The PDK used here is IHP SG13G2 with a modified .lib file: the timing, capacitance and power values were changed, while the .lef, .gds and wire RC files are unchanged. All results below are for the modified .lib, and differ from what the original PDK gives.

===== src/rtl/adder_pkg.sv =====
// Shared types and sizing helpers for the serial ripple-carry adder family.
package adder_pkg;

  typedef enum logic [1:0] {
    IDLE = 2'd0,
    RUN  = 2'd1,
    DONE = 2'd2
  } state_e;

  function automatic int calc_ndig(input int width, input int digit);
    return width / digit;
  endfunction

  // A single-digit configuration still needs a 1-bit counter to keep port widths legal.
  function automatic int calc_cnt_w(input int width, input int digit);
    int n;
    n = width / digit;
    return (n > 32'sd1) ? $clog2(n) : 32'sd1;
  endfunction

endpackage


===== src/rtl/carry_digit_adder.sv =====
// Combinational DIGIT-bit ripple-carry adder built from full_add cells,
// structured like the full_sub / ripple-borrow subtractor.
module full_add (
  input  logic a,
  input  logic b,
  input  logic ci,
  output logic s,
  output logic co
);
  assign s  = a ^ b ^ ci;
  assign co = (a & b) | (ci & (a ^ b));
endmodule

module carry_digit_adder #(
  parameter int DIGIT = 4
) (
  input  logic [DIGIT-1:0] a_d,
  input  logic [DIGIT-1:0] b_d,
  input  logic             c_in,
  output logic [DIGIT-1:0] s_d,
  output logic             c_out
);
  logic [DIGIT:0] c_s;

  assign c_s[0] = c_in;
  assign c_out  = c_s[DIGIT];

  for (genvar i = 0; i < DIGIT; i++) begin : g_bit
    full_add u_fa (
      .a  (a_d[i]),
      .b  (b_d[i]),
      .ci (c_s[i]),
      .s  (s_d[i]),
      .co (c_s[i+1])
    );
  end
endmodule


===== src/rtl/serial_ripple_adder.sv =====
// Multi-cycle adder: adds DIGIT bits per clock, carrying between digits in a
// flip-flop, with valid/ready handshakes on both sides.
module serial_ripple_adder
  import adder_pkg::*;
#(
  parameter int WIDTH = 16,
  parameter int DIGIT = 4
) (
  input  logic             clk,
  input  logic             rst_n,
  input  logic             in_valid,
  output logic             in_ready,
  input  logic [WIDTH-1:0] a,
  input  logic [WIDTH-1:0] b,
  input  logic             cin,
  output logic             out_valid,
  input  logic             out_ready,
  output logic [WIDTH-1:0] sum,
  output logic             cout
);
  localparam int NDIG = calc_ndig(WIDTH, DIGIT);
  localparam int CW   = calc_cnt_w(WIDTH, DIGIT);
  localparam logic [CW-1:0] LAST = CW'(NDIG - 1);

  state_e           state_r;
  logic [CW-1:0]    cnt_r;
  logic             carry_r;
  logic [WIDTH-1:0] a_sh_r;
  logic [WIDTH-1:0] b_sh_r;
  logic [WIDTH-1:0] res_r;
  logic             in_ready_r;
  logic             out_valid_r;
  logic [WIDTH-1:0] res_nxt_s;
  logic [DIGIT-1:0] dsum_s;
  logic             dcarry_s;

  carry_digit_adder #(.DIGIT(DIGIT)) u_cda (
    .a_d   (a_sh_r[DIGIT-1:0]),
    .b_d   (b_sh_r[DIGIT-1:0]),
    .c_in  (carry_r),
    .s_d   (dsum_s),
    .c_out (dcarry_s)
  );

  // Digit sums enter at the top, so after NDIG steps digit 0 sits at the LSB.
  if (DIGIT == WIDTH) begin : g_single
    assign res_nxt_s = dsum_s;
  end else begin : g_multi
    assign res_nxt_s = {dsum_s, res_r[WIDTH-1:DIGIT]};
  end

  // Control FSM with datapath registers and registered handshake outputs.
  always_ff @(posedge clk or negedge rst_n) begin
    if (!rst_n) begin
      state_r     <= IDLE;
      cnt_r       <= '0;
      carry_r     <= 1'b0;
      a_sh_r      <= '0;
      b_sh_r      <= '0;
      res_r       <= '0;
      in_ready_r  <= 1'b1;
      out_valid_r <= 1'b0;
    end else begin
      case (state_r)
        IDLE: begin
          if (in_valid) begin
            a_sh_r     <= a;
            b_sh_r     <= b;
            carry_r    <= cin;
            cnt_r      <= '0;
            in_ready_r <= 1'b0;
            state_r    <= RUN;
          end
        end
        RUN: begin
          res_r   <= res_nxt_s;
          carry_r <= dcarry_s;
          a_sh_r  <= a_sh_r >> DIGIT;
          b_sh_r  <= b_sh_r >> DIGIT;
          cnt_r   <= cnt_r + CW'(1);
          if (cnt_r == LAST) begin
            out_valid_r <= 1'b1;
            state_r     <= DONE;
          end
        end
        DONE: begin
          if (out_ready) begin
            out_valid_r <= 1'b0;
            in_ready_r  <= 1'b1;
            state_r     <= IDLE;
          end
        end
        default: begin
          in_ready_r  <= 1'b1;
          out_valid_r <= 1'b0;
          state_r     <= IDLE;
        end
      endcase
    end
  end

  assign in_ready  = in_ready_r;
  assign out_valid = out_valid_r;
  assign sum       = res_r;
  assign cout      = carry_r;

endmodule


===== config.mk =====
export PLATFORM = ihp-sg13g2
export DESIGN_NAME = serial_ripple_adder
export DESIGN_NICKNAME = d
export VERILOG_FILES = /design/src/rtl/adder_pkg.sv /design/src/rtl/carry_digit_adder.sv /design/src/rtl/serial_ripple_adder.sv
export SDC_FILE = /design/constraint.sdc
export NUM_CORES = 1
export LEC_CHECK = 0
export BUFFER_PORTS_ARGS = -buffer_cell sg13g2_buf_2
export CORE_UTILIZATION = 55
export CTS_CLUSTER_DIAMETER = 80
export DETAILED_ROUTE_END_ITERATION = 6
export GPL_TIMING_DRIVEN = 0
export LIB_FILES = /design/modified/sg13g2_stdcell_typ_1p20V_25C.lib
export PLACE_DENSITY = 0.82
export SYNTH_ARGS = -nofsm -noshare
export SYNTH_HDL_FRONTEND = slang
export SYNTH_SLANG_ARGS = --single-unit
export TNS_END_PERCENT = 5

===== constraint.sdc =====
create_clock -name clk -period 1.3 [get_ports clk]
set_input_delay 0.065 -clock clk [delete_from_list [all_inputs] [get_ports clk]]
set_output_delay 0.065 -clock clk [all_outputs]
set_load 0.02 [all_outputs]

===== ihp-sg13g2_excerpts/config.mk =====
# Excerpt of ihp-sg13g2/config.mk
# The design's config.mk overrides what is set with ?=.
export DONT_USE_CELLS += \
sg13g2_lgcp_1 \
sg13g2_sighold \
sg13g2_slgcp_1 \
sg13g2_dfrbp_2
export IO_PLACER_V ?= Metal2
export IO_PLACER_H ?= Metal3
export CORE_MARGIN ?= 17.5
export PLACE_DENSITY ?= 0.65
export MIN_ROUTING_LAYER    ?= Metal2
export MAX_ROUTING_LAYER    ?= Metal5

===== ihp-sg13g2_excerpts/tech.lef =====
# Excerpt of ihp-sg13g2/lef/sg13g2_tech.lef
LAYER Metal1
  TYPE ROUTING ;
  DIRECTION HORIZONTAL ;
  PITCH 0.42 ;
  WIDTH 0.16 ;
END Metal1
LAYER Metal2
  TYPE ROUTING ;
  DIRECTION VERTICAL ;
  PITCH 0.48 ;
  WIDTH 0.20 ;
END Metal2
LAYER Metal3
  TYPE ROUTING ;
  DIRECTION HORIZONTAL ;
  PITCH 0.42 ;
  WIDTH 0.20 ;
END Metal3
LAYER Metal4
  TYPE ROUTING ;
  DIRECTION VERTICAL ;
  PITCH 0.48 ;
  WIDTH 0.20 ;
END Metal4
LAYER Metal5
  TYPE ROUTING ;
  DIRECTION HORIZONTAL ;
  PITCH 0.42 ;
  WIDTH 0.20 ;
END Metal5
# Excerpt of ihp-sg13g2/lef/sg13g2_stdcell.lef
SITE CoreSite
  CLASS CORE ;
  SIZE 0.48 BY 3.78 ;
END CoreSite

===== ihp-sg13g2_excerpts/setRC.tcl =====
# Excerpt of ihp-sg13g2/setRC.tcl
# kohm/um and pF/um, for estimates until the routed wires are extracted.
set_layer_rc -layer Metal2 -resistance 2.53519E-03 -capacitance 1.69121E-04
set_layer_rc -layer Metal3 -resistance 1.54329E-03 -capacitance 1.82832E-04
set_layer_rc -layer Metal4 -resistance 6.31424E-04 -capacitance 1.66454E-04
set_layer_rc -layer Metal5 -resistance 6.84051E-04 -capacitance 8.57431E-05
set_wire_rc -signal -resistance 2.07259E-03 -capacitance 1.73072E-04
set_wire_rc -clock -resistance 2.48603E-03 -capacitance 1.44812E-04

===== ihp-sg13g2_excerpts/modified/cells.lib =====
/* modified .lib: these are not the original PDK's values */
/* An excerpt, not the whole library; the values are the modified ones that the flow read. Cells:
   for some kinds of gate, the type with the most instances after synthesis of run 1. It also covers
   part of the worst setup path after layout of run 1. Delay tables are given for some arcs of that
   path, cut to the rows and columns near its slews and loads. Where several tables fit an arc's
   edges, the slowest sets its delay; tables that set no delay on this path are left out. The other
   tables are samples, cut to their first index points. Other cells, attributes and tables are
   omitted. */
/* /design/modified/sg13g2_stdcell_typ_1p20V_25C.lib (modified) */
library (sg13g2_stdcell_typ_1p20V_25C) {
  delay_model : table_lookup;
  capacitive_load_unit (1,pf);
  leakage_power_unit : "1pW";
  time_unit : "1ns";
  voltage_unit : "1V";
  nom_voltage : 1.2;
  power_lut_template (POWER_7x7ds1) {
    variable_1 : input_transition_time;
    variable_2 : total_output_net_capacitance;
  }
  lu_table_template (TIMING_DELAY_7x7ds1) {
    variable_1 : input_net_transition;
    variable_2 : total_output_net_capacitance;
  }
  power_lut_template (passive_POWER_7x1ds1) {
    variable_1 : input_transition_time;
  }
  cell (sg13g2_a22oi_1) {
    area : 10.8486;
    cell_leakage_power : 104.149;
    pin (Y) {
      direction : "output";
      function : "!((A1*A2)+(B1*B2))";
      timing () {
        related_pin : "A1";
        timing_sense : negative_unate;
        timing_type : combinational;
        cell_rise (TIMING_DELAY_7x7ds1) {
          index_1 ("0.0186, 0.0966");
          index_2 ("0.001, 0.0234, 0.039");
          values ( \
            "0.039475, 0.135452, 0.201291", \
            "0.0598804, 0.159765, 0.225877" \
          );
        }
      }
    }
    pin (A1) {
      direction : "input";
      capacitance : 0.00319672;
      rise_capacitance : 0.00317299;
      fall_capacitance : 0.00322045;
    }
    pin (A2) {
      direction : "input";
      capacitance : 0.00318856;
      rise_capacitance : 0.00324147;
      fall_capacitance : 0.00313566;
    }
    pin (B1) {
      direction : "input";
      capacitance : 0.00312901;
      rise_capacitance : 0.0032703;
      fall_capacitance : 0.00298772;
    }
    pin (B2) {
      direction : "input";
      capacitance : 0.00310585;
      rise_capacitance : 0.00317115;
      fall_capacitance : 0.00304056;
    }
  }
  cell (sg13g2_and3_1) {
    area : 12.7008;
    cell_leakage_power : 139.329;
    pin (X) {
      direction : "output";
      function : "(A*B*C)";
      timing () {
        related_pin : "A";
        timing_sense : positive_unate;
        timing_type : combinational;
        cell_rise (TIMING_DELAY_7x7ds1) {
          index_1 ("0.0186, 0.0966");
          index_2 ("0.001, 0.0234, 0.039");
          values ( \
            "0.0683243, 0.125786, 0.159198", \
            "0.092492, 0.150342, 0.183972" \
          );
        }
      }
    }
    pin (A) {
      direction : "input";
      capacitance : 0.00197786;
      rise_capacitance : 0.00197231;
      fall_capacitance : 0.00198341;
    }
    pin (B) {
      direction : "input";
      capacitance : 0.00196124;
      rise_capacitance : 0.00199409;
      fall_capacitance : 0.00192839;
    }
    pin (C) {
      direction : "input";
      capacitance : 0.00196753;
      rise_capacitance : 0.00200976;
      fall_capacitance : 0.00192531;
    }
  }
  cell (sg13g2_buf_1) {
    area : 7.2576;
    pin (X) {
      direction : "output";
      function : "A";
      timing () {
        related_pin : "A";
        timing_sense : positive_unate;
        timing_type : combinational;
        cell_rise (TIMING_DELAY_7x7ds1) {
          index_1 ("0.0186, 0.0966, 0.174");
          index_2 ("0.0234, 0.039, 0.0648");
          values ( \
            "0.092252, 0.127113, 0.184655", \
            "0.119382, 0.1543, 0.211752", \
            "0.136623, 0.171474, 0.229023" \
          );
        }
      }
    }
    pin (A) {
      direction : "input";
      capacitance : 0.00181071;
      rise_capacitance : 0.00183418;
      fall_capacitance : 0.00178724;
    }
  }
  cell (sg13g2_buf_2) {
    area : 9.072;
    cell_leakage_power : 156.129;
    pin (X) {
      direction : "output";
      function : "A";
      timing () {
        related_pin : "A";
        timing_sense : positive_unate;
        timing_type : combinational;
        cell_rise (TIMING_DELAY_7x7ds1) {
          index_1 ("0.0966, 0.174");
          index_2 ("0.001, 0.0468, 0.078");
          values ( \
            "0.0748067, 0.131778, 0.166752", \
            "0.0941864, 0.152343, 0.18737" \
          );
        }
      }
    }
    pin (A) {
      direction : "input";
      capacitance : 0.00209541;
      rise_capacitance : 0.0021304;
      fall_capacitance : 0.00206042;
    }
  }
  cell (sg13g2_dfrbpq_1) {
    area : 48.9888;
    cell_leakage_power : 505.411;
    pin (Q) {
      direction : "output";
      function : "IQ";
      timing () {
        related_pin : "CLK";
        timing_sense : non_unate;
        timing_type : rising_edge;
        cell_rise (TIMING_DELAY_7x7ds1) {
          index_1 ("0.0186, 0.0966, 0.174");
          index_2 ("0.001, 0.0234");
          values ( \
            "0.173506, 0.245927", \
            "0.21521, 0.288269", \
            "0.243703, 0.316628" \
          );
        }
      }
    }
    pin (CLK) {
      direction : "input";
      capacitance : 0.00240962;
      rise_capacitance : 0.00258333;
      fall_capacitance : 0.00220696;
      internal_power () {
        rise_power (passive_POWER_7x1ds1) {
          index_1 ("0.0186, 0.0966");
          values ( \
            "0.00872697, 0.0084218" \
          );
        }
      }
    }
    pin (D) {
      direction : "input";
      capacitance : 0.00123507;
      rise_capacitance : 0.00122629;
      fall_capacitance : 0.00124386;
    }
    pin (RESET_B) {
      direction : "input";
      capacitance : 0.00442539;
      rise_capacitance : 0.00443403;
      fall_capacitance : 0.00441819;
    }
    ff (IQ,IQN) {
      clear : "RESET_B'";
      clocked_on : "CLK";
      next_state : "D";
    }
  }
  cell (sg13g2_inv_1) {
    area : 5.4432;
    cell_leakage_power : 71.8236;
    pin (Y) {
      direction : "output";
      function : "!(A)";
      timing () {
        related_pin : "A";
        timing_sense : negative_unate;
        timing_type : combinational;
        cell_rise (TIMING_DELAY_7x7ds1) {
          index_1 ("0.0186, 0.0966");
          index_2 ("0.001, 0.0234, 0.039");
          values ( \
            "0.020976, 0.0865948, 0.1307", \
            "0.0406301, 0.129927, 0.175789" \
          );
        }
      }
    }
    pin (A) {
      direction : "input";
      capacitance : 0.00226529;
      rise_capacitance : 0.00230617;
      fall_capacitance : 0.00222441;
    }
  }
  cell (sg13g2_mux2_1) {
    area : 18.144;
    cell_leakage_power : 199.535;
    pin (X) {
      direction : "output";
      function : "(!S*A0)+(S*A1)";
      timing () {
        related_pin : "S";
        timing_sense : negative_unate;
        timing_type : combinational;
        when : "(A0 * !A1)";
        cell_fall (TIMING_DELAY_7x7ds1) {
          index_1 ("0.0186, 0.0966, 0.174");
          index_2 ("0.001, 0.0234");
          values ( \
            "0.16217, 0.23948", \
            "0.201231, 0.278456", \
            "0.226121, 0.303209" \
          );
        }
      }
      internal_power () {
        related_pin : "S";
        rise_power (POWER_7x7ds1) {
          index_1 ("0.0186, 0.0966, 0.174");
          index_2 ("0.001, 0.0234, 0.039");
          values ( \
            "0.00490146, 0.00510698, 0.00512183", \
            "0.00485213, 0.00504723, 0.00507877", \
            "0.00483528, 0.00499215, 0.00502542" \
          );
        }
      }
    }
    pin (A0) {
      direction : "input";
      capacitance : 0.00205761;
      rise_capacitance : 0.00208903;
      fall_capacitance : 0.00202618;
    }
    pin (A1) {
      direction : "input";
      capacitance : 0.00213461;
      rise_capacitance : 0.00216591;
      fall_capacitance : 0.00210332;
    }
    pin (S) {
      direction : "input";
      capacitance : 0.00373723;
      rise_capacitance : 0.00377148;
      fall_capacitance : 0.00370298;
    }
  }
  cell (sg13g2_nand2_1) {
    area : 7.2576;
    cell_leakage_power : 64.9965;
    pin (Y) {
      direction : "output";
      function : "!(A*B)";
    }
    pin (A) {
      direction : "input";
      capacitance : 0.00268391;
      rise_capacitance : 0.00272271;
      fall_capacitance : 0.00264512;
    }
    pin (B) {
      direction : "input";
      capacitance : 0.00276965;
      rise_capacitance : 0.00287931;
      fall_capacitance : 0.00265999;
    }
  }
  cell (sg13g2_nand2b_1) {
    area : 9.072;
    pin (Y) {
      direction : "output";
      function : "!(!A_N*B)";
      timing () {
        related_pin : "A_N";
        timing_sense : positive_unate;
        timing_type : combinational;
        cell_rise (TIMING_DELAY_7x7ds1) {
          index_1 ("0.0186, 0.0966, 0.174");
          index_2 ("0.001, 0.0234");
          values ( \
            "0.0546944, 0.123441", \
            "0.0897132, 0.159059", \
            "0.111799, 0.181779" \
          );
        }
      }
    }
    pin (A_N) {
      direction : "input";
      capacitance : 0.00208523;
      rise_capacitance : 0.00211305;
      fall_capacitance : 0.0020574;
    }
    pin (B) {
      direction : "input";
      capacitance : 0.00281359;
      rise_capacitance : 0.00292365;
      fall_capacitance : 0.00270355;
    }
  }
  cell (sg13g2_nor2b_1) {
    area : 9.072;
    cell_leakage_power : 173.243;
    pin (Y) {
      direction : "output";
      function : "!(A+!B_N)";
      timing () {
        related_pin : "A";
        timing_sense : negative_unate;
        timing_type : combinational;
        cell_rise (TIMING_DELAY_7x7ds1) {
          index_1 ("0.0186, 0.0966");
          index_2 ("0.001, 0.0234");
          values ( \
            "0.0250786, 0.119342", \
            "0.0413604, 0.144386" \
          );
        }
      }
    }
    pin (A) {
      direction : "input";
      capacitance : 0.00236802;
      rise_capacitance : 0.00242788;
      fall_capacitance : 0.00230816;
    }
    pin (B_N) {
      direction : "input";
      capacitance : 0.0018354;
      rise_capacitance : 0.00185987;
      fall_capacitance : 0.00181095;
    }
  }
  cell (sg13g2_o21ai_1) {
    area : 9.072;
    cell_leakage_power : 100.046;
    pin (Y) {
      direction : "output";
      function : "!((A1+A2)*B1)";
      timing () {
        related_pin : "A1";
        timing_sense : negative_unate;
        timing_type : combinational;
        cell_rise (TIMING_DELAY_7x7ds1) {
          index_1 ("0.0186, 0.0966, 0.174");
          index_2 ("0.001, 0.0234");
          values ( \
            "0.0554784, 0.18561", \
            "0.0791391, 0.212507", \
            "0.0945237, 0.235525" \
          );
        }
      }
      internal_power () {
        related_pin : "B1";
        rise_power (POWER_7x7ds1) {
          index_1 ("0.0186, 0.0966");
          index_2 ("0.001, 0.0234");
          values ( \
            "0.00126008, 0.0016422", \
            "0.00114597, 0.00146658" \
          );
        }
      }
    }
    pin (A1) {
      direction : "input";
      capacitance : 0.00236009;
      rise_capacitance : 0.00242493;
      fall_capacitance : 0.00229524;
    }
    pin (A2) {
      direction : "input";
      capacitance : 0.00233842;
      rise_capacitance : 0.00246928;
      fall_capacitance : 0.00220756;
    }
    pin (B1) {
      direction : "input";
      capacitance : 0.00224674;
      rise_capacitance : 0.00230973;
      fall_capacitance : 0.00218375;
    }
  }
  cell (sg13g2_or4_1) {
    area : 14.5152;
    cell_leakage_power : 98.0461;
    pin (X) {
      direction : "output";
      function : "(A+B+C+D)";
      timing () {
        related_pin : "A";
        timing_sense : positive_unate;
        timing_type : combinational;
        cell_rise (TIMING_DELAY_7x7ds1) {
          index_1 ("0.0186, 0.0966");
          index_2 ("0.001, 0.0234, 0.039");
          values ( \
            "0.0857885, 0.174233, 0.230348", \
            "0.1405, 0.22875, 0.284884" \
          );
        }
      }
    }
    pin (A) {
      direction : "input";
      capacitance : 0.00194089;
      rise_capacitance : 0.00195076;
      fall_capacitance : 0.00193101;
    }
    pin (B) {
      direction : "input";
      capacitance : 0.00187286;
      rise_capacitance : 0.00189919;
      fall_capacitance : 0.00184654;
    }
    pin (C) {
      direction : "input";
      capacitance : 0.00184829;
      rise_capacitance : 0.00188653;
      fall_capacitance : 0.00181007;
    }
    pin (D) {
      direction : "input";
      capacitance : 0.00178672;
      rise_capacitance : 0.00186493;
      fall_capacitance : 0.00170851;
    }
  }
  cell (sg13g2_xnor2_1) {
    area : 14.5152;
    cell_leakage_power : 206.453;
    pin (Y) {
      direction : "output";
      function : "!(A^B)";
      timing () {
        related_pin : "A";
        timing_sense : non_unate;
        timing_type : combinational;
        cell_rise (TIMING_DELAY_7x7ds1) {
          index_1 ("0.0186, 0.0966, 0.174");
          index_2 ("0.001, 0.0234, 0.039");
          values ( \
            "0.0592917, 0.203192, 0.301218", \
            "0.0893122, 0.238255, 0.336678", \
            "0.107961, 0.26854, 0.367813" \
          );
        }
      }
    }
    pin (A) {
      direction : "input";
      capacitance : 0.00550935;
      rise_capacitance : 0.00554188;
      fall_capacitance : 0.00547683;
    }
    pin (B) {
      direction : "input";
      capacitance : 0.00498654;
      rise_capacitance : 0.00500742;
      fall_capacitance : 0.00496567;
    }
  }
}

# results with the modified .lib
======== The excerpt's cells in the synthesized netlist of run 1 ========
instances and area
  cell type         count  total area (µm²)
  mux2_1            60     1088.6
  dfrbpq_1          55     2694.4
  o21ai_1           14     127.0
  inv_1             12     65.3
  a22oi_1           11     119.3
  nand2_1           10     72.6
  buf_2             8      72.6
  nor2b_1           7      63.5
  xnor2_1           4      58.1
  nand2b_1          3      27.2
  or4_1             2      29.0
  and3_1            2      25.4
  buf_1             1      7.3
  other types (14)  30     352.0
  all cells         219    4802.3

======== Worst setup path after layout of run 1, arc by arc ========
Extracted parasitics: loads include the wires, and delays are computed at the effective capacitance, not at the whole load.
start of the path
  path type ............................... register -> register
  launch clock arrival .................... 0.1684 ns
arcs
  cell type  arc       edges         input wire delay (ns)  slew at the input (ns)  load (pF)  cell delay (ns)  output arrival (ns)
  dfrbpq_1   CLK to Q  rise to rise  0.0000                 0.0359                  0.0070     0.2021           0.3705
  nand2b_1   A_N to Y  rise to rise  0.0001                 0.0430                  0.0200     0.1238           0.4944
  buf_2      A to X    rise to rise  0.0004                 0.0986                  0.0206     0.0996           0.5943
  buf_1      A to X    rise to rise  0.0001                 0.0431                  0.0446     0.1477           0.7420
  buf_2      A to X    rise to rise  0.0006                 0.1491                  0.0155     0.1062           0.8488
  buf_1      A to X    rise to rise  0.0001                 0.0370                  0.0386     0.1325           0.9814
  mux2_1     S to X    rise to fall  0.0005                 0.1301                  0.0015     0.2138           1.1957
end of the path
  data arrival time ....................... 1.1957 ns
  required time ........................... 1.3380 ns
  slack ................................... 0.1422 ns

# results with the modified .lib
==> out/results.tsv, run 1 <==
metric	value	unit
status	complete, no violations	
n_diodes	0	
RSZ-0062 raised after global routing	no	
# DRC	0	
setup slack, reg-to-reg	0.14	ns
post-synthesis xor/xnor area fraction	1.81	%
num rows	24	
Filler Cells Inserted	414	
later-pin clock latency in the skew report	0.17	ns
minimum clock period	1.16	ns
Hold Path Sink	b_sh_r[12]	
Ys Warns	1	
Core Area	8450	um2
GRT Metal3 Usage	11.1	%
Post-Syn Area	4800	um2
CTS Sinks	55	
top-level I/O count	56	
post-synthesis register bit count	55	
worst-path fanout max	8	
Final nets	341	
f_max	864	MHz
total CTS buffers	9	
H-tree Lvls	3	
hold path startpoint	b[12]	
Crit. End Element	register	
CP required	1.34	ns
setup slack at placement	0.128	ns
DR pass1 iterations	4	
CTS tree	done	
Min Hold Slack	0.0369	ns
Max clock buf depth	2	
final RePlAce weighted congestion	0.489	
R2R depth	6	
Metal2 Use GR	18.3	%
hold path cells	3	
synth unique cells	27	
CTS-repair resized insts	0	
setup violators final	0	
Cells after DPL	293	
Compound-Gate Fraction of Synth Area	7.66	%
syn_area_per_cell	21.9	um2
GRT Max-Usage Layer	Metal2	
vias	1826	
Die H	128	um
largest net degree at the start of global routing	9	
simple-gate share of the synthesized area	7.18	%
class of the worst hold path	input port to register	
Final Hold Viols	0	
hold buffer count at CTS	0	
GRT overflow	0	
TNS Setup	0	ns
Max Cap Violations	0	
R2R Path End	sum[7]	
largest family of logic cells by synthesized area	multiplexers	
Metal4 Use GR	0.115	%
FF/Latch Area	2690	um2
final wirelength	8270	um
# Taps	0	
syn nets	256	
Initial Util	56.9	%
die area	16500	um2
setup ws final	0.142	ns
VDD IR max	10.7	mV
pins over their fanout limit	0	
worst-case clock skew	0.00459	ns
Rel. slew slack	90.2	%
gr usage total	7.18	%
DRT antenna net count	0	
Clock Pin Slew Worst Setup and Hold Paths	0.04	ns
Post-CTS Setup Repair Bufs	0	
vias in the first global route	1993	
DP HPWL	6550	um
cells after synthesis	219	
Finished Core Util	66.0	%
Worst Tran Pin Value	0.247	ns
non-filler cells, final	303	
fraction of layout cells with a size suffix above 1	25.1	%
Pins Over Slew Limit	0	
first-pass GRT wire length	13000	um
DR iter-0 viols	114	
commonest cells after routing, fill and taps aside	63 x buf_2, 60 x mux2_1, 55 x dfrbpq_1	
initial antenna violation count	0	
crit path DAT	1.20	ns
clk root buf	buf_4	
CP Class	register to register	
post-synthesis mux area share	22.7	%
period utilization	89.1	%
commonest non-fill, non-tap cell in the layout	buf_2	
die span in x	128	um
PortBufs	55	
WL/cell	27.3	um
sequential cell area fraction in the yosys report	56.1	%
Vias/cell	6.03	
Layout area overhead	16.1	%
r2r startpoint	state_r[1]	
Pleak	173	nW
multi-input logic area	1890	um2
PD cells	997	nW/um2
Startpoint Class	register	
state kept, by name, indices dropped and copies added (netlist names):
signal and cells:
a_sh_r 16, in_ready 1, cnt_r 2, sum 16
out_valid 1, b_sh_r 16, cout 1, state_r 2
cells in the mapped netlist:
library cell / count / area share, %
mux2_1: 60 / 23
dfrbpq_1: 55 / 56
o21ai_1: 14 / 2.6
inv_1: 12 / 1.4
a22oi_1: 11 / 2.5
nand2_1: 10 / 1.5
buf_2: 8 / 1.5
nor2b_1: 7 / 1.3
a21oi_1: 6 / 1.1
nor2_1: 4 / 0.60
xnor2_1: 4 / 1.2
a21o_1: 3 / 0.79
nand2b_1: 3 / 0.57
nand3_1: 3 / 0.57
and2_1: 2 / 0.38
and3_1: 2 / 0.53
buf_4: 2 / 0.60
or2_1: 2 / 0.38
or4_1: 2 / 0.60
xor2_1: 2 / 0.60
a21oi_2: 1 / 0.30
a221oi_1: 1 / 0.30
buf_1: 1 / 0.15
buf_16: 1 / 0.94
nand3b_1: 1 / 0.26
nor3_1: 1 / 0.19
or3_1: 1 / 0.26
routing by layer:
layer   up-vias  wire (um)  part of all wire [%]
Metal5        -          0                     0
Metal4        0        251                   3.0
Metal3       43       3670                    44
Metal2      797       4350                    53
Metal1      986          -                     -
how the worst max path moves through the flow:
stage / startpoint / endpoint / slack (ns) / depth (start not counted)
2_1_floorplan: cout / sum[14] / 0.33 / 5
3_3_place_gp: state_r[1] / sum[14] / 0.36 / 4
3_5_place_dp: state_r[1] / sum[9] / 0.13 / 6
4_1_cts: state_r[1] / sum[6] / 0.11 / 6
5_1_grt: state_r[1] / sum[7] / 0.06 / 6
6_report: state_r[1] / sum[7] / 0.14 / 6
per-stage QoR:
stage,total power [W],instance area [um2]
after floorplan,0.00443,4800
after global placement,0.00494,5300
after detailed placement,0.00512,5440
after CTS,0.00561,5580
after global routing,0.00596,5580
final,0.00556,5580
worst max-delay path: stages, from the launching register on:
cell,delay [ns]
dfrbpq_1,0.20
nand2b_1,0.12
buf_2,0.10
buf_1,0.15
buf_2,0.11
buf_1,0.13
mux2_1,0.21
area by class of cell:
cell class | instances | area share (%)
inverter | 12 | 1.17
clock inverter | 1 | 0.0976
sequential | 55 | 48.3
clock buffer | 9 | 2.34
buffer | 12 | 2.77
multi-input combinational | 140 | 33.9
timing repair buffer | 74 | 11.4
logic make-up (layout without fill, tap and decap cells):
group                     after synthesis  after routing
and+or+nand+nor                        38             38
xor gates and xnor gates                6              6
DFF                                    55             55
buffers and inverters                  24            108
muxes                                  60             60
AOI/OAI and AO/OA                      36             36
power breakdown:
group          switching (W)  internal [W]
combinational        0.00110      0.000975
sequential          0.000322       0.00269
clock               0.000311      0.000158
total                0.00173       0.00383
(Power assumes the default switching activity.)
==> inputs of run 2 (changes only) <==
Settings changed: BUFFER_PORTS_ARGS -buffer_cell sg13g2_buf_2 to -buffer_cell sg13g2_buf_4, REMOVE_ABC_BUFFERS set to 1.
# results with the modified .lib
==> out/results.tsv, run 2 (synthesized netlist as in run 1, its figures left out) <==
metric	value	unit	change
status	complete, no violations		
vias in the first global route	1951		-2.1%
f_max	828	MHz	-4.1%
DP HPWL	6160	um	-6.0%
clk root buf	buf_4		
Worst Tran Pin Value	0.237	ns	-0.00956 ns
top-level I/O count	56		unchanged
Final Hold Viols	0		unchanged
Max clock buf depth	2		unchanged
PD cells	952	nW/um2	-4.5%
Final nets	337		-1.2%
total CTS buffers	9		unchanged
DR iter-0 viols	92		-19%
Initial Util	56.9	%	unchanged
PortBufs	55		unchanged
final wirelength	7840	um	-5.2%
n_diodes	0		unchanged
Vias/cell	5.97		-0.99%
CP required	1.35	ns	about the same
setup violators final	0		unchanged
Finished Core Util	68.5	%	+2.5 points
Placed Area	5640	um2	+3.7%
Core Area	8450	um2	unchanged
Layout area overhead	20.6	%	
Critical Path Most Common Cell	buf_1		
largest net degree at the start of global routing	9		unchanged
commonest non-fill, non-tap cell in the layout	buf_4		
Filler Cells Inserted	390		-5.8%
Pins Over Slew Limit	0		unchanged
cells along the critical path	buf_1 -> nand2b_2 -> buf_2 -> buf_1 -> buf_1 -> or4_1 -> nand3_1		
Crit. End Element	register		
r2r startpoint	state_r[1]		
Max Cap Violations	0		unchanged
worst-path fanout max	8		unchanged
critical path launch point	state_r[1]		
TNS Setup	0	ns	unchanged
CP max stage delay	0.28	ns	+0.07 ns
Critical Path Stages	7		+1
Design Power	0.00551	W	-0.83%
# Taps	0		unchanged
vias	1784		-2.3%
class of the worst hold path	input port to register		
Rel. slew slack	90.5	%	+0.38 points
Die H	128	um	unchanged
gr usage total	6.98	%	-0.20 points
WL/cell	26.2	um	-3.9%
R2R Path End	sum[14]		
VDD IR max	6.56	mV	-39%
Clock Pin Slew Worst Setup and Hold Paths	0.04	ns	about the same
GRT overflow	0		unchanged
DRT antenna net count	0		unchanged
num rows	24		unchanged
CP max-delay cell	or4_1		
Startpoint Class	register		
post-route cell area	5790	um2	+3.8%
final RePlAce weighted congestion	0.506		+3.5%
FF/Latch Area	2690	um2	unchanged
DR pass1 iterations	4		unchanged
setup slack, reg-to-reg	0.09	ns	-0.05 ns
worst-case clock skew	0.00347	ns	-0.00112 ns
later-pin clock latency in the skew report	0.18	ns	about the same
Min Hold Slack	0.0306	ns	-0.00626 ns
# DRC	0		unchanged
multi-input logic area	1890	um2	+0.29%
CP top delay family	simple AND/OR/NAND/NOR gates		
die area	16500	um2	unchanged
period utilization	92.9	%	+3.8 points
Pleak	170	nW	-2.0%
commonest cells after routing, fill and taps aside	64 x buf_4, 60 x mux2_1, 55 x dfrbpq_1		
minimum clock period	1.21	ns	+0.0496 ns
die span in x	128	um	unchanged
CTS tree	done		
first-pass GRT wire length	12600	um	-3.2%
crit path to	sum[14]		
R2R depth	7		+1
fraction of layout cells with a size suffix above 1	23.1	%	-2.0 points
initial antenna violation count	0		unchanged
CTS Sinks	55		unchanged
Critical path buffers and inverters	4		unchanged
CP Class	register to register		
H-tree Lvls	3		unchanged
hold buffer count at CTS	0		unchanged
pins over their fanout limit	0		unchanged
crit path DAT	1.26	ns	+0.06 ns
run 2: changes by cell type in the layout (fill, tap and decap cells not counted), sizes merged:
| cell | before | now |
|---|---|---|
| buf | 95 | 91 |
run 2: repair_timing:
item	4_1_cts	5_1_grt
endpoints found under the setup margin	0	9
hold endpoints to repair	0	0
setup buffers	0	0
gates resized for setup	0	4
run 2: how the worst min path moves through the flow:
stage | startpoint | end | slack (ns) | depth (start not counted)
CTS | a[13] | a_sh_r[13] | 0.02 | 3
finish | a[12] | a_sh_r[12] | 0.03 | 3
detailed placement | a[13] | a_sh_r[13] | 0.21 | 3
floorplan | a[12] | a_sh_r[12] | 0.16 | 2
global route | a[12] | a_sh_r[12] | 0.02 | 3
global placement | a[13] | a_sh_r[13] | 0.21 | 3
run 2: where the power goes:
part	total (W)	switching, W	internal [W]
clock network	0.000479	0.000321	0.000158
logic	0.00202	0.00102	0.00100
registers	0.00301	0.000318	0.00269
run 2: routing by layer:
metal / up-vias / routed length [um] / track usage, %
Metal1: 978 / - / -
Metal3: 17 / 3510 / 10.9
Metal4: 0 / 66 / 0
Metal2: 789 / 4270 / 17.8
Metal5: - / 0 / 0
run 2: final cells by class:
| class | count | area share (%) |
|---|---|---|
| Clock inverter | 1 | 0.0940 |
| Multi-Input combinational cell | 140 | 32.7 |
| Timing Repair Buffer | 82 | 17.3 |
| Sequential cell | 55 | 46.5 |
| Inverter | 12 | 1.13 |
| Clock buffer | 9 | 2.26 |
run 2: through the flow:
| step | std cells | worst slack (ns) |
|---|---|---|
| floorplan | 207 | -0.365 |
| global placement | 262 | -0.838 |
| detailed placement | 289 | 0.0515 |
| CTS | 299 | 0.0450 |
| global route | 299 | -0.00566 |
| finish | 299 | 0.0926 |
run 2: worst register-to-register path, stage delays in order, from the launching register on:
cell and delay [ns]:
dfrbpq_1 0.22, buf_1 0.11, nand2b_2 0.15, buf_2 0.09, buf_1 0.08, buf_1 0.11
or4_1 0.28, nand3_1 0.05
==> inputs of run 3 (changes only) <==
Settings changed: CORE_UTILIZATION 55 to 40, PLACE_DENSITY 0.82 to 0.63.
# results with the modified .lib
==> out/results.tsv, run 3 (synthesized netlist as in run 1, its figures left out) <==
metric	value	unit	change
n_diodes	0		unchanged
Die H	145	um	+13%
Startpoint Class	register		
PD cells	952	nW/um2	about the same
CP max stage delay	0.22	ns	-0.06 ns
vias in the first global route	1899		-2.7%
Max Cap Violations	0		unchanged
Comb pwr share	36.9	%	+0.2 points
minimum clock period	1.17	ns	-0.0401 ns
Flop pwr share	54.4	%	-0.2 points
first-pass GRT wire length	12500	um	-0.69%
Pleak	311	nW	+83%
# DRC	0		unchanged
Worst Tran Pin Value	0.242	ns	+0.00511 ns
Crit. End Element	register		
pins over their fanout limit	0		unchanged
H-tree Lvls	3		unchanged
Initial Util	41.6	%	-15 points
WL/cell	26.3	um	+0.38%
PortBufs	55		unchanged
Critical Path Most Common Cell	buf_2		
final RePlAce weighted congestion	0.499		-1.3%
Filler Cells Inserted	659		+69%
CTS Sinks	55		unchanged
VDD IR max	5.64	mV	-14%
# Taps	0		unchanged
Core Area	11500	um2	+37%
RSZ-0062 raised after global routing	no		
Post-CTS Setup Repair Bufs	0		unchanged
Power Internal	0.00385	W	about the same
non-filler cells, final	299		unchanged
CP Class	register to register		
CP max-delay cell	dfrbpq_1		
die span in x	145	um	+13%
vias	1774		-0.56%
status	complete, no violations		
CP required	1.34	ns	about the same
setup slack at placement	-0.0621	ns	-0.114 ns
top-level I/O count	56		unchanged
Layout area overhead	20.6	%	about the same
clk root buf	buf_4		
setup violators final	0		unchanged
DRT antenna net count	0		unchanged
Max clock buf depth	2		unchanged
Min Hold Slack	0.0349	ns	+0.00424 ns
Final nets	337		unchanged
final wirelength	7870	um	+0.38%
fraction of layout cells with a size suffix above 1	23.4	%	+0.33 points
crit path DAT	1.21	ns	-0.05 ns
Vias/cell	5.93		-0.56%
Sw Ratio	30.1	%	about the same
num rows	28		+17%
commonest cells after routing, fill and taps aside	65 x buf_4, 60 x mux2_1, 55 x dfrbpq_1		
period utilization	89.8	%	-3.1 points
later-pin clock latency in the skew report	0.17	ns	about the same
initial antenna violation count	0		unchanged
Clock Pin Slew Worst Setup and Hold Paths	0.04	ns	about the same
Pins Over Slew Limit	0		unchanged
DR pass1 iterations	4		unchanged
DP HPWL	6150	um	-0.16%
gr usage total	5.37	%	-1.6 points
Psw	0.00166	W	+0.11%
Cells after DPL	289		unchanged
DR iter-0 viols	109		+18%
class of the worst hold path	input port to register		
hold buffer count at CTS	0		unchanged
GRT overflow	0		unchanged
setup ws final	0.133	ns	+0.0401 ns
cells along the critical path	buf_2 -> nand2b_1 -> buf_2 -> buf_4 -> buf_2 -> nand2b_1 -> or4_1 -> nand3_1		
Finished Core Util	50.2	%	-18 points
commonest non-fill, non-tap cell in the layout	buf_4		
worst-case clock skew	0.00386	ns	+0.000391 ns
clock share of power	8.8	%	about the same
CTS tree	done		
Rel. slew slack	90.3	%	-0.20 points
largest net degree at the start of global routing	9		unchanged
worst-path fanout max	8		unchanged
f_max	857	MHz	+3.4%
total CTS buffers	9		unchanged
Final Hold Viols	0		unchanged
die area	20900	um2	+27%
==> run 3: final timing paths <==
kind                            start          to  slack, ns  cells past startpoint
setup / recovery           state_r[1]     sum[15]       0.13                      8
hold / removal                  a[12]  a_sh_r[12]       0.03                      3
setup reg to reg           state_r[1]     sum[15]       0.13                      8
hold reg to reg              in_ready    in_ready       0.30                      1
max in group asynchronous       rst_n      sum[6]       0.78                      4
min in group asynchronous       rst_n      sum[1]       0.28                      3
==> run 3: area by class of cell <==
| cell class | count | area (um2) | share of cell area, % |
|---|---|---|---|
| clock buffers | 9 | 131 | 2.25 |
| clock inverters | 1 | 5.44 | 0.0940 |
| inverters | 12 | 65.3 | 1.13 |
| multi-input cells | 140 | 1890 | 32.6 |
| flip-flops and latches | 55 | 2690 | 46.5 |
| repair buffers | 82 | 1010 | 17.4 |
==> run 3: power groups by stage <==
stage | registers (W) | clock network, W | logic (W)
after floorplan | 0.00311 | 0 | 0.00128
after global placement | 0.00303 | 0 | 0.00183
after detailed placement | 0.00302 | 0 | 0.00205
after CTS | 0.00301 | 0.000509 | 0.00206
after global routing | 0.00308 | 0.000570 | 0.00232
final | 0.00300 | 0.000485 | 0.00203
==> run 3: critical path, delay by kind of cell (launching register included) <==
kind | cells | cell delay, ns
simple gates | 4 | 0.43
buf+inv | 4 | 0.39
flops | 1 | 0.22
==> run 3: what timing repair did <==
item                                    CTS  global route
pin swaps                                 0             0
endpoints found under the setup margin    8            10
resized for setup                         2             4
==> run 3: through the flow <==
stage	area [um2]	power, W	TNS, ns
after floorplan	4650	0.00439	-12.78
after global placement	5450	0.00486	-40.89
final	5790	0.00552	0
after detailed placement	5640	0.00508	-0.0902
after global routing	5790	0.00597	0
after CTS	5780	0.00558	0
==> run 3: routing by layer <==
layer	part of all wire (%)	global-route usage [%]	up-vias	wire length, um
Metal3	48	9.34	10	3770
Metal2	52	12.5	785	4090
Metal1	-	-	979	-
Metal5	0	0	-	0
Metal4	0.14	0	0	11
